`src/rtl/breath_pkg.sv`:
```
// breath_pkg: shared types and constants for the breathing-LED PWM core.
//   ramp_state_e  ramp FSM state encoding (up / down / frozen)
//   speed_e       speed index, mapped to a ramp step by speed_step()
//   PWM_W_DEF     default PWM counter / brightness width
package breath_pkg;

  localparam int PWM_W_DEF = 8;

  typedef enum logic [1:0] {
    RAMP_UP   = 2'd0,
    RAMP_DOWN = 2'd1,
    RAMP_HOLD = 2'd2
  } ramp_state_e;

  typedef enum logic [1:0] {
    SPD_1 = 2'd0,
    SPD_2 = 2'd1,
    SPD_4 = 2'd2
  } speed_e;

  function automatic logic [2:0] speed_step(input speed_e spd);
    case (spd)
      SPD_2:   speed_step = 3'd2;
      SPD_4:   speed_step = 3'd4;
      default: speed_step = 3'd1;
    endcase
  endfunction

endpackage

```
`src/rtl/breath_pwm_core_edge_tick.sv`:
```
// edge_tick: rising-edge detector for a slow divider output sampled as data.
//   clk_i   system clock
//   rst_i   asynchronous active-high reset
//   sig_i   slow input, treated as data
//   tick_o  one-cycle pulse on the cycle sig_i is first seen high
module edge_tick (
  input  logic clk_i,
  input  logic rst_i,
  input  logic sig_i,
  output logic tick_o
);

  logic sig_q;

  always_ff @(posedge clk_i or posedge rst_i) begin
    if (rst_i) sig_q <= 1'b0;
    else       sig_q <= sig_i;
  end

  assign tick_o = sig_i & ~sig_q;

endmodule

```
`src/rtl/breath_pwm_core.sv`:
```
// breath_pwm_core: triangle brightness ramp driving a PWM LED, with a debounced
// speed/pause button. Divider outputs arrive as plain signals in the clk domain.
//   clk         system clock, all logic on posedge
//   rst         asynchronous active-high reset
//   clk_pwm     pwm-rate square wave (data)
//   clk_breath  ramp-rate square wave (data)
//   clk_db      debounce-rate square wave (data)
//   btn         raw button, active high, asynchronous
//   led         registered PWM output
//   brightness  current ramp value
//   dir_down    1 while descending (kept while paused)
//   paused      1 while the ramp is frozen
//
// state     | meaning
// RAMP_UP   | brightness rises by step on each breath tick
// RAMP_DOWN | brightness falls by step on each breath tick
// RAMP_HOLD | brightness frozen, dir_down remembers where to resume
module breath_pwm_core
  import breath_pkg::*;
#(
  parameter int PWM_W      = PWM_W_DEF,
  parameter int MAX_DUTY   = 255,
  parameter int DB_SAMPLES = 4
) (
  input  logic             clk,
  input  logic             rst,
  input  logic             clk_pwm,
  input  logic             clk_breath,
  input  logic             clk_db,
  input  logic             btn,
  output logic             led,
  output logic [PWM_W-1:0] brightness,
  output logic             dir_down,
  output logic             paused
);

  localparam logic [PWM_W:0]   MAX_EXT = (PWM_W+1)'(MAX_DUTY);
  localparam logic [PWM_W-1:0] MAX_VAL = PWM_W'(MAX_DUTY);

  logic pwm_tick, breath_tick, db_tick;

  edge_tick u_tick_pwm (
    .clk_i(clk), .rst_i(rst), .sig_i(clk_pwm), .tick_o(pwm_tick)
  );
  edge_tick u_tick_breath (
    .clk_i(clk), .rst_i(rst), .sig_i(clk_breath), .tick_o(breath_tick)
  );
  edge_tick u_tick_db (
    .clk_i(clk), .rst_i(rst), .sig_i(clk_db), .tick_o(db_tick)
  );

  // ---------------- button synchronizer and debounce ----------------
  logic                  btn_s1_q, btn_s2_q;
  logic [DB_SAMPLES-1:0] db_sh_q, db_sh_d;
  logic                  level_q, level_d;
  logic                  press;

  always_comb begin
    db_sh_d = db_sh_q;
    if (db_tick) db_sh_d = {db_sh_q[DB_SAMPLES-2:0], btn_s2_q};
    level_d = level_q;
    if (&db_sh_q)       level_d = 1'b1;
    else if (~|db_sh_q) level_d = 1'b0;
  end

  // Single-cycle press on the debounced 0->1 transition.
  assign press = (&db_sh_q) & ~level_q;

  always_ff @(posedge clk or posedge rst) begin
    if (rst) begin
      btn_s1_q <= 1'b0;
      btn_s2_q <= 1'b0;
      db_sh_q  <= '0;
      level_q  <= 1'b0;
    end else begin
      btn_s1_q <= btn;
      btn_s2_q <= btn_s1_q;
      db_sh_q  <= db_sh_d;
      level_q  <= level_d;
    end
  end

  // ---------------- ramp FSM ----------------
  ramp_state_e      state_q, state_d;
  speed_e           speed_q, speed_d;
  logic [PWM_W-1:0] bright_q, bright_d;
  logic             dir_q, dir_d;
  logic [PWM_W:0]   step_ext;
  logic [PWM_W:0]   sum_ext;

  always_ff @(posedge clk or posedge rst) begin
    if (rst) begin
      state_q  <= RAMP_UP;
      speed_q  <= SPD_1;
      bright_q <= '0;
      dir_q    <= 1'b0;
    end else begin
      state_q  <= state_d;
      speed_q  <= speed_d;
      bright_q <= bright_d;
      dir_q    <= dir_d;
    end
  end

  always_comb begin
    state_d  = state_q;
    speed_d  = speed_q;
    bright_d = bright_q;
    dir_d    = dir_q;
    step_ext = (PWM_W+1)'(speed_step(speed_q));
    // One extra bit so the sum near the ceiling cannot wrap.
    sum_ext  = {1'b0, bright_q} + step_ext;

    if (breath_tick) begin
      case (state_q)
        RAMP_UP: begin
          if (sum_ext >= MAX_EXT) begin
            bright_d = MAX_VAL;
            state_d  = RAMP_DOWN;
            dir_d    = 1'b1;
          end else begin
            bright_d = sum_ext[PWM_W-1:0];
          end
        end
        RAMP_DOWN: begin
          if ({1'b0, bright_q} <= step_ext) begin
            bright_d = '0;
            state_d  = RAMP_UP;
            dir_d    = 1'b0;
          end else begin
            bright_d = bright_q - step_ext[PWM_W-1:0];
          end
        end
        default: ;
      endcase
    end

    // A press in the same cycle as a breath tick lets the ramp use the old
    // setting; the new one is layered on top of the ramp result.
    if (press) begin
      if (state_q == RAMP_HOLD) begin
        state_d = dir_q ? RAMP_DOWN : RAMP_UP;
        speed_d = SPD_1;
      end else if (speed_q == SPD_4) begin
        state_d = RAMP_HOLD;
      end else if (speed_q == SPD_2) begin
        speed_d = SPD_4;
      end else begin
        speed_d = SPD_2;
      end
    end
  end

  always_comb begin
    paused     = (state_q == RAMP_HOLD);
    dir_down   = dir_q;
    brightness = bright_q;
  end

  // ---------------- PWM ----------------
  logic [PWM_W-1:0] pwm_cnt_q, pwm_cnt_d;
  logic [PWM_W-1:0] duty_q, duty_d;
  logic             led_q;

  always_comb begin
    pwm_cnt_d = pwm_cnt_q;
    duty_d    = duty_q;
    if (pwm_tick) begin
      pwm_cnt_d = pwm_cnt_q + 1'b1;
      // Shadow takes the registered brightness, not this cycle's ramp update.
      if (pwm_cnt_q == {PWM_W{1'b1}}) duty_d = bright_q;
    end
  end

  always_ff @(posedge clk or posedge rst) begin
    if (rst) begin
      pwm_cnt_q <= '0;
      duty_q    <= '0;
      led_q     <= 1'b0;
    end else begin
      pwm_cnt_q <= pwm_cnt_d;
      duty_q    <= duty_d;
      led_q     <= (pwm_cnt_q < duty_q);
    end
  end

  assign led = led_q;

endmodule
```
`config.mk`:
```
export PLATFORM = ihp-sg13g2
export DESIGN_NAME = breath_pwm_core
export DESIGN_NICKNAME = d
export VERILOG_FILES = /design/src/rtl/breath_pkg.sv /design/src/rtl/breath_pwm_core_edge_tick.sv /design/src/rtl/breath_pwm_core.sv
export SDC_FILE = /design/constraint.sdc
export NUM_CORES = 1
export LEC_CHECK = 0
export ABC_AREA = 1
export BUFFER_PORTS_ARGS = -buffer_cell sg13g2_buf_2
export CORE_ASPECT_RATIO = 0.9
export CORE_UTILIZATION = 39
export DETAILED_ROUTE_END_ITERATION = 8
export SLEW_MARGIN = 10
export SYNTH_ARGS = -nofsm -noshare
export SYNTH_HDL_FRONTEND = slang
export SYNTH_SLANG_ARGS = --single-unit
```
`constraint.sdc`:
```
create_clock -name clk -period 1.25 [get_ports clk]
set_input_delay 0.125 -clock clk [delete_from_list [all_inputs] [get_ports clk]]
set_output_delay 0.125 -clock clk [all_outputs]
set_load 0.02 [all_outputs]
```
==> metrics, run 1 <==
Sw Share=0.332; CP Cell Sequence=xnor2_1 > nand3_1 > nand2_2 > nand2_2 > nand2_2 > nand2_2 > nor2_2 > nand2_2 > nand2_2 > nand3_1 > buf_4 > nand2_2 > nand2b_2 > nand2_2; die width=140 µm; min cycle time layout=1.38 ns; vias in the first global route=1936; initial antenna violation count=0; pre-CTS setup slack=-0.0600 ns; Slew HR=0.879; fin util=0.502; Total Routing Usage GR=0.0561; hpwl dp=4.94 mm; Max VDD drop=0.0163 V; period utilization=1.11; critical path class=flip-flop to flip-flop; Std-Cell Rows=24; failing checks=negative setup slack; Mapped Area=3860 µm²; share of layout cells above drive strength 1=0.212; CP Buf/Inv Count=1; max-fanout violation count=0; Setup Skew=0.00743 ns; WL/cell=19.5 µm; Pwr Density=1090 nW/µm²; net count after synthesis=258; CTS Root Cell=buf_4; YS warnings=1; P_sw=1.72 mW; Initial Utilization=0.409; worst-margin pin slew=0.302 ns; slowest stage cell, crit path=dfrbpq_2; largest area contributor in the netlist=dfrbpq_1; Worst-Skew Late Latency=0.23 ns; Critical Path Sink Type=flip-flop; DRC=0; clk sink count=40; clk slew on worst S/H paths=0.05 ns; f_max=724 MHz; worst hold margin=0.133 ns; Crit path arrival time=1.50 ns; RSZ-0062 raised after global routing=true; delay-heaviest family, CP=simple AND/OR/NAND/NOR gates; Worst Hold Class=input port to flip-flop; Netlist cell types=24; status=complete, but fails checks; Yosys reg bits=40; clock share of power=0.119; total global routing overflow=0; WL Metal3=2.96 mm; Cell Area, Placed=4330 µm²; largest net degree at the start of global routing=9; Synth top area share=0.508; worst setup margin=-0.132 ns; CTS tree=done; slowest stage delay, CP=0.20 ns; Metal4 WL=140 µm; length of routed wiring on Metal2=3.70 mm; DRT Pass-1 Iters=4; final-report hold violation count=0; CTS max path bufs=2; final WL=6.80 mm; largest cells by area after synthesis=dfrbpq_1 51%, nand2_1 7.9%, xnor2_1 5.6%; I/O pins=17; CTS buffer count=9; post-synthesis sequential area ratio=0.508; Reg power frac=0.464; Detail Route Antenna Nets=0; Buffers on Ports=16; Critical Path Start Type=flip-flop; Max Cap Viol=0; commonest non-fill, non-tap cells in the layout=58 x buf_1, 37 x nand2_1, 37 x dfrbpq_1; Taps Inserted=0; Critical Path Most Common Cell=nand2_2; nets@finish=352; CP max FO=7; Design Area, Final=4740 µm²; Layout area overhead=22.8%; die height=129 µm; Logic pwr share=0.417; Avg Cell Area, Syn=15.3 µm²; Max Used Layer=Metal4; core area=9450 µm²; commonest non-fill, non-tap cell in the layout=buf_1; Iter 0 DRT Violations=114; fin. max-slew vios=0; Cells after Synth=252; Leak=321 nW; Cell Int Power=3.45 mW; vias post-DR=1877; Final setup viols=9; H-tree Lvls=3; via-per-instance ratio=5.38; global-route wire length before repair=11.2 mm; Die ar.=18100 µm²; Final Wtd Congestion=0.456; Worst Path Required=1.37 ns; # diodes=0
==> flip-flops by register name (all words and copies together) (netlist names), 2 cells and up <==
signal,flops
brightness,8
db_sh_q,4
duty_q,8
pwm_cnt_q,8
speed_q,2
state_q,2
==> per-stage QoR <==
step	std cells	TNS, ns	power [mW]
final	349	-1.02	5.17
after global routing	349	-2.33	5.52
after CTS	343	-0.305	5.09
after detailed placement	311	-0.415	4.30
after global placement	311	-0.409	4.26
after floorplan	252	-0.00188	3.62
==> layout make-up <==
class / instances / area, µm²
Clock buffer: 14 / 167
Sequential cell: 40 / 1970
Timing Repair Buffer: 86 / 729
Fill cell: 552 / 4710
Inverter: 34 / 187
Multi-Input combinational cell: 175 / 1690
==> cells in the mapped netlist <==
| cell type | number |
|---|---|
| nand2_1 | 42 |
| dfrbpq_1 | 40 |
| inv_1 | 33 |
| o21ai_1 | 21 |
| nand2_2 | 16 |
| nor2_1 | 16 |
| xnor2_1 | 15 |
| nand3_1 | 13 |
| a21oi_1 | 12 |
| a22oi_1 | 11 |
| nor2b_1 | 6 |
| nor2_2 | 4 |
| nor2b_2 | 4 |
| and2_1 | 3 |
| nand4_1 | 3 |
| nor3_1 | 3 |
| buf_4 | 2 |
| mux2_1 | 2 |
| a21oi_2 | 1 |
| dlygate4sd1_1 | 1 |
| inv_2 | 1 |
| nand2b_1 | 1 |
| nand2b_2 | 1 |
| nor4_1 | 1 |
==> routing by layer <==
| metal | vias up | GRT usage |
|---|---|---|
| Metal1 | 1042 | - |
| Metal2 | 807 | 0.141 |
| Metal3 | 28 | 0.0888 |
| Metal4 | 0 | 0.00215 |
| Metal5 | - | 0 |
==> path summary, 6_finish.rpt <==
check	depth (start not counted)	slack, ns	from	endpoint
worst min-delay path	3	0.13	clk_pwm	pwm_cnt_q[0]
max in group asynchronous	4	0.68	rst	brightness[4]
worst max register to register	14	-0.13	speed_q[0]	brightness[0]
worst max-delay path	14	-0.13	speed_q[0]	brightness[0]
min in group asynchronous	2	0.21	rst	db_sh_q[3]
worst min register to register	0	0.20	btn_s1_q	btn_s2_q
==> kinds of logic after synthesis <==
family	Yosys count	share of synthesized area
muxes	2	0.00940
and+or+nand+nor	113	0.255
buffers and inverters	37	0.0597
AOI/OAI and AO/OA	45	0.112
DFF	40	0.508
xor gates and xnor gates	15	0.0564
==> power groups by stage <==
stage	Sequential [mW]	Clock (mW)	Combinational, mW
floorplan	2.45	0	1.16
global placement	2.41	0	1.85
detailed placement	2.42	0	1.88
CTS	2.39	0.638	2.06
global route	2.43	0.689	2.41
finish	2.40	0.616	2.16
==> tightest hold or removal path, cell delays in order <==
cell     delay [ns]
buf_2          0.06
nor2b_2        0.09
xnor2_1        0.05
==> timing repair <==
action / 4_1_cts / 5_1_grt
hold endpoints to repair: 4 / 0
pin swaps: 4 / 8
hold buffers: 4 / 0
resized for setup: 5 / 7
setup endpoints to repair: 9 / 18
setup buffers: 14 / 9
gates cloned: 0 / 0
Power figures use the tool's default switching activity.
==> inputs of run 2 (changes only) <==
- CORE_UTILIZATION: 39 -> 50
- PLACE_DENSITY: not set -> 0.73
- SKIP_LAST_GASP: not set -> 1
==> run 2 against run 1 <==
The flow still finishes with violations (negative setup slack). Clock power increased by 0.8%. Routed wire length decreased by 1.3%. Maximum frequency decreased by 0.33%. Die area decreased by 17%. Global-route usage increased by 0.88 points. Total power increased by 2.2%. Cell count increased by 0.29%. Via count increased by 2.5%. Combinational power increased by 5%. Clock skew decreased by 0.00080 ns. Sequential share of layout area decreased by 0.30 points. Hold slack improved by 0.0080 ns.
==> metrics, run 2 (synthesized netlist as in run 1, its figures left out) <==
fill cell count=391 (-29%); Total Routing Usage GR=0.0649 (+0.00879); nets@finish=351 (-0.28%); Reg power frac=0.454 (-0.010); Leak=183 nW (-43%); Sw Share=0.331 (-0.00156); CTS max path bufs=2 (unchanged); CTS buffer count=9 (unchanged); CP max FO=3 (-4); max-fanout violation count=0 (unchanged); global-route wire length before repair=11.0 mm (-2.1%); final-report hold violation count=0 (unchanged); WL/cell=19.2 µm (-1.6%); Worst Path Required=1.35 ns (-0.02 ns); core area=7320 µm² (-23%); f_max=721 MHz (-0.33%); area taken by multi-input logic gates=1730 µm² (+1.8%); CTS tree=done; Logic pwr share=0.429 (+0.012); clk slew on worst S/H paths=0.04 ns (about the same); length of routed wiring on Metal2=3.42 mm (-7.4%); slowest stage delay, CP=0.21 ns (about the same); Std-Cell Rows=21 (-13%); failing checks=negative setup slack; DRT Pass-1 Iters=5 (+1); die width=128 µm (-8.8%); Final Wtd Congestion=0.468 (+2.6%); Detail Route Antenna Nets=0 (unchanged); worst setup margin=-0.136 ns (-0.00451 ns); clk sink count=40 (unchanged); Iter 0 DRT Violations=130 (+14%); vias post-DR=1923 (+2.5%); CTS Root Cell=buf_4; hpwl dp=4.86 mm (-1.6%); Max Used Layer=Metal5; clock share of power=0.118 (about the same); total global routing overflow=0 (unchanged); DRC=0 (unchanged); register area=1970 µm² (unchanged); worst hold margin=0.141 ns (+0.00796 ns); crit path launch=speed_q[1]; Layout Cells excl Fill=350 (+0.29%); Hold Startpoint=clk_pwm; status=complete, but fails checks; Die ar.=15100 µm² (-17%); Layout area overhead=23.7%; Critical Path Sink Type=flip-flop; reg2reg start=speed_q[1]; Metal4 WL=353 µm (+150%); delay-heaviest family, CP=buffers and inverters; pre-CTS setup slack=-0.135 ns (-0.0753 ns); RSZ-0062 raised after global routing=true; critical path class=flip-flop to flip-flop; Inst Count DP=313 (+0.64%); min cycle time layout=1.39 ns (+0.00452 ns); Worst Hold Class=input port to flip-flop; final WL=6.71 mm (-1.3%); Critical Path Most Common Cell=buf_1; initial antenna violation count=0 (unchanged); Pwr Density=1110 nW/µm² (+1.5%); Initial Utilization=0.528 (+0.119); WL Metal3=2.89 mm (-2.5%); share of layout cells above drive strength 1=0.226 (+0.0137); commonest non-fill, non-tap cell in the layout=buf_1; largest net degree at the start of global routing=9 (unchanged); fin. max-slew vios=0 (unchanged); Setup Skew=0.00663 ns (-0.000801 ns); via-per-instance ratio=5.49 (+2.2%); I/O pins=17 (unchanged); vias in the first global route=1912 (-1.2%); P_sw=1.75 mW (+1.7%); Slew HR=0.882 (+0.00219); Max Cap Viol=0 (unchanged); commonest non-fill, non-tap cells in the layout=63 x buf_1, 37 x dfrbpq_1, 35 x nand2_1; Final setup viols=9 (unchanged); Taps Inserted=0 (unchanged); CP Cell Sequence=xnor2_1 > nand3_1 > buf_1 > buf_1 > buf_1 > buf_1 > buf_1 > buf_1 > buf_1 > and2_1 > a21oi_1 > nor2b_1 > a22oi_1; slowest stage cell, crit path=dfrbpq_2; die height=118 µm (-8.5%); Buffers on Ports=16 (unchanged); H-tree Lvls=3 (unchanged); # diodes=0 (unchanged); period utilization=1.11 (+0.00361); CP Buf/Inv Count=7 (+6); worst-margin pin slew=0.297 ns (-0.00549 ns); Cell Int Power=3.53 mW (+2.4%); total negative slack=-0.806 ns (+0.211 ns); Critical Path Start Type=flip-flop; Crit path arrival time=1.48 ns (-0.02 ns); Worst-Skew Late Latency=0.22 ns (about the same); Max VDD drop=0.0146 V (-10%)
## run 2: cell types whose count changed in the layout (fill, tap and decap cells not counted), moves of 2 or more
cell     change
inv_1        -2
a21oi_1      -2
a21oi_2      +2
buf_1        +5
inv_2        +2
nand2_1      -2
buf_2        -4
nand2_2      +2
## run 2: tightest hold or removal path, stage by stage
cell     delay [ns]
buf_2          0.06
nor2b_2        0.09
xnor2_1        0.05
## run 2: worst paths after layout
kind / to / slack [ns] / cells after the start
worst max-delay path: brightness[1] / -0.14 / 13
worst min-delay path: pwm_cnt_q[0] / 0.14 / 3
worst max register to register: brightness[1] / -0.14 / 13
worst min register to register: btn_s2_q / 0.20 / 0
max in group asynchronous: state_q[1] / 0.71 / 3
min in group asynchronous: brightness[1] / 0.23 / 2
## run 2: power by group through the flow
| stage | Combinational (mW) | Clock [mW] | Sequential [mW] |
|---|---|---|---|
| CTS | 2.10 | 0.646 | 2.40 |
| finish | 2.26 | 0.621 | 2.39 |
| detailed placement | 1.93 | 0 | 2.41 |
| floorplan | 1.16 | 0 | 2.45 |
| global placement | 1.89 | 0 | 2.41 |
| global route | 2.52 | 0.696 | 2.43 |
## run 2: stage by stage
step	util	power, mW	instance area [µm²]
floorplan	-	3.62	3870
global placement	0.594	4.29	4340
detailed placement	0.594	4.34	4340
CTS	0.644	5.15	4710
global route	0.653	5.65	4780
finish	0.653	5.28	4780
## run 2: per-layer routing
metal | track usage | up-vias
Metal1 | - | 1036
Metal2 | 0.161 | 819
Metal3 | 0.104 | 64
Metal4 | 0 | 4
Metal5 | 0 | -
## run 2: layout make-up
class,instances,area share
multi-input combinational,175,0.361
clock buffer,16,0.0380
sequential,40,0.411
timing repair buffer,85,0.150
inverter,34,0.0399
## run 2: timing repair
action | CTS | global route
pin swaps | 10 | 9
setup endpoints to repair | 9 | 14
hold endpoints to repair | 4 | 0
setup buffers | 12 | 5
hold buffers | 4 | 0
gates resized for setup | 8 | 10
==> inputs of run 3 (changes only) <==
- ABC_AREA: 1 -> not set
==> run 3 against run 2 <==
The run now ends clean. Highest routed layer is now Metal4. Combinational power fell by 48%. Setup slack improved by 0.16 ns. Total power shrank 24%. Utilization shrank 6.8 points. Die area increased by 2.1%. Hold slack improved by 0.054 ns. Non-clock buffer count fell by 21. Sequential share of layout area rose by 2.1 points.
==> metrics, run 3 <==
worst-margin pin slew=0.254 ns (-0.0428 ns); Critical Path Sink Type=flip-flop; Final Wtd Congestion=0.454 (-2.8%); vias in the first global route=1833 (-4.1%); Slew HR=0.899 (+0.0170); worst hold margin=0.195 ns (+0.0541 ns); CTS buffer count=9 (unchanged); Avg Cell Area, Syn=16.5 µm² (+7.7%); final WL=6.43 mm (-4.1%); Worst Hold Class=flip-flop to flip-flop; Total Routing Usage GR=0.0616 (-0.00325); fill cell count=424 (+8.4%); Setup Skew=0.00614 ns (-0.000488 ns); CP Buf/Inv Count=1 (-6); CTS tree=done; largest cells by area after synthesis=dfrbpq_1 49%, o21ai_1 7.3%, mux2_1 4.6%; I/O pins=17 (unchanged); RSZ-0062 raised after global routing=true; slowest stage cell, crit path=dfrbpq_2; final-report hold violation count=0 (unchanged); WL/cell=21.3 µm (+11%); fin. max-slew vios=0 (unchanged); post-synthesis sequential area ratio=0.493 (-0.0146); Max VDD drop=0.00766 V (-48%); status=complete, no violations; largest net degree at the start of global routing=9 (unchanged); Leak=225 nW (+23%); Critical Path Start Type=flip-flop; share of layout cells above drive strength 1=0.132 (-0.0933); largest area contributor in the netlist=dfrbpq_1; Worst Path Required=1.36 ns (about the same); Pwr Density=881 nW/µm² (-20%); Crit path arrival time=1.33 ns (-0.15 ns); Die ar.=15400 µm² (+2.1%); Initial Utilization=0.511 (-0.0171); delay-heaviest family, CP=simple AND/OR/NAND/NOR gates; total global routing overflow=0 (unchanged); commonest non-fill, non-tap cell in the layout=buf_1; Buffers on Ports=16 (unchanged); Worst-Skew Late Latency=0.23 ns (about the same); CTS Root Cell=buf_4; global-route wire length before repair=10.6 mm (-3.1%); YS warnings=1 (unchanged); critical path class=flip-flop to flip-flop; Final setup viols=0 (-9); Taps Inserted=0 (unchanged); DRT Pass-1 Iters=4 (-1); net count after synthesis=247 (-4.3%); Iter 0 DRT Violations=110 (-15%); DRC=0 (unchanged); Std-Cell Rows=22 (+4.8%); slowest stage delay, CP=0.21 ns (about the same); Yosys reg bits=40 (unchanged); min cycle time layout=1.23 ns (-0.159 ns); period utilization=0.982 (-0.127); Mapped Area=3980 µm² (+3.0%); Layout area overhead=14.5%; ys flop type=dfrbpq_1; Netlist cell types=31 (+29%); max-fanout violation count=0 (unchanged); CP Cell Sequence=nand2b_2 > or3_1 > a221oi_1 > buf_2 > or4_1 > and4_1 > o21ai_1; top-count cell post-synth=dfrbpq_1; commonest non-fill, non-tap cells in the layout=39 x buf_1, 37 x dfrbpq_1, 32 x o21ai_1; die height=120 µm (+1.0%); area taken by multi-input logic gates=1830 µm² (+6.0%); hpwl dp=5.01 mm (+3.1%); top cells by count, synth=40 x dfrbpq_1, 32 x o21ai_1, 17 x nand2_1; Detail Route Antenna Nets=0 (unchanged); Cells after Synth=241 (-4.4%); f_max=815 MHz (+13%); total negative slack=0 ns (+0.806 ns); H-tree Lvls=3 (unchanged); register area=1970 µm² (unchanged); initial antenna violation count=0 (unchanged); die width=129 µm (+1.1%); CTS max path bufs=2 (unchanged); Cell Area, Placed=4300 µm² (-1.0%); vias post-DR=1821 (-5.3%); via-per-instance ratio=6.03 (+9.7%); clk sink count=40 (unchanged); # diodes=0 (unchanged); Max Cap Viol=0 (unchanged); fin util=0.585 (-0.0684); core area=7780 µm² (+6.4%); Synth top area share=0.493 (-0.0146); nets@finish=310 (-12%); clk slew on worst S/H paths=0.04 ns (about the same); Design Area, Final=4550 µm² (-4.7%); CP max FO=5 (+2)
run 3: layout make-up:
class,instances,area share
inverters,15,0.0179
clock buffers,9,0.0287
repair buffers,64,0.120
flip-flops and latches,40,0.432
multi-input cells,174,0.402
run 3: worst paths after layout:
check	slack, ns	to	startpoint	cells after the start
setup / recovery	0.02	brightness[5]	speed_q[0]	7
hold / removal	0.20	btn_s2_q	btn_s1_q	0
setup reg to reg	0.02	brightness[5]	speed_q[0]	7
hold reg to reg	0.20	btn_s2_q	btn_s1_q	0
max in group asynchronous	0.70	speed_q[1]	rst	3
min in group asynchronous	0.24	pwm_cnt_q[0]	rst	2
run 3: metrics by stage:
stage,setup WS [ns],cells,power (mW)
6_report,0.0226,302,4.01
4_1_cts,0.00700,299,3.98
3_5_place_dp,-0.00351,286,3.44
5_1_grt,-0.0669,302,4.24
2_1_floorplan,0.0106,241,3.11
3_3_place_gp,0.0249,286,3.42
run 3: repair_timing:
action	in CTS	in global routing
hold endpoints to repair	4	0
pin swaps	1	3
resized for setup	1	8
cloned	0	0
hold buffers	4	0
setup endpoints to repair	2	17
setup buffers	0	3
run 3: routing by layer:
layer | global-route usage | part of all wire | vias to the layer above | wire (µm)
Metal1 | - | - | 1003 | -
Metal2 | 0.166 | 0.59 | 789 | 3810
Metal3 | 0.0895 | 0.39 | 29 | 2510
Metal4 | 0 | 0.017 | 0 | 112
Metal5 | 0 | 0 | - | 0
run 3: kinds of logic (layout without fill, tap and decap cells):
kind of cell / count (synthesis) / count (layout) / share of synthesized area
simple gates: 98 / 98 / 0.232
compound gates: 56 / 56 / 0.139
flops: 40 / 40 / 0.493
buf+inv: 27 / 88 / 0.0534
xor+xnor: 10 / 10 / 0.0365
mux: 10 / 10 / 0.0456
run 3: where the power goes:
group | total (mW) | internal, mW | switching, mW
clock | 0.532 | 0.263 | 0.268
sequential | 2.30 | 2.10 | 0.209
combinational | 1.17 | 0.529 | 0.642
total | 4.01 | 2.89 | 1.12
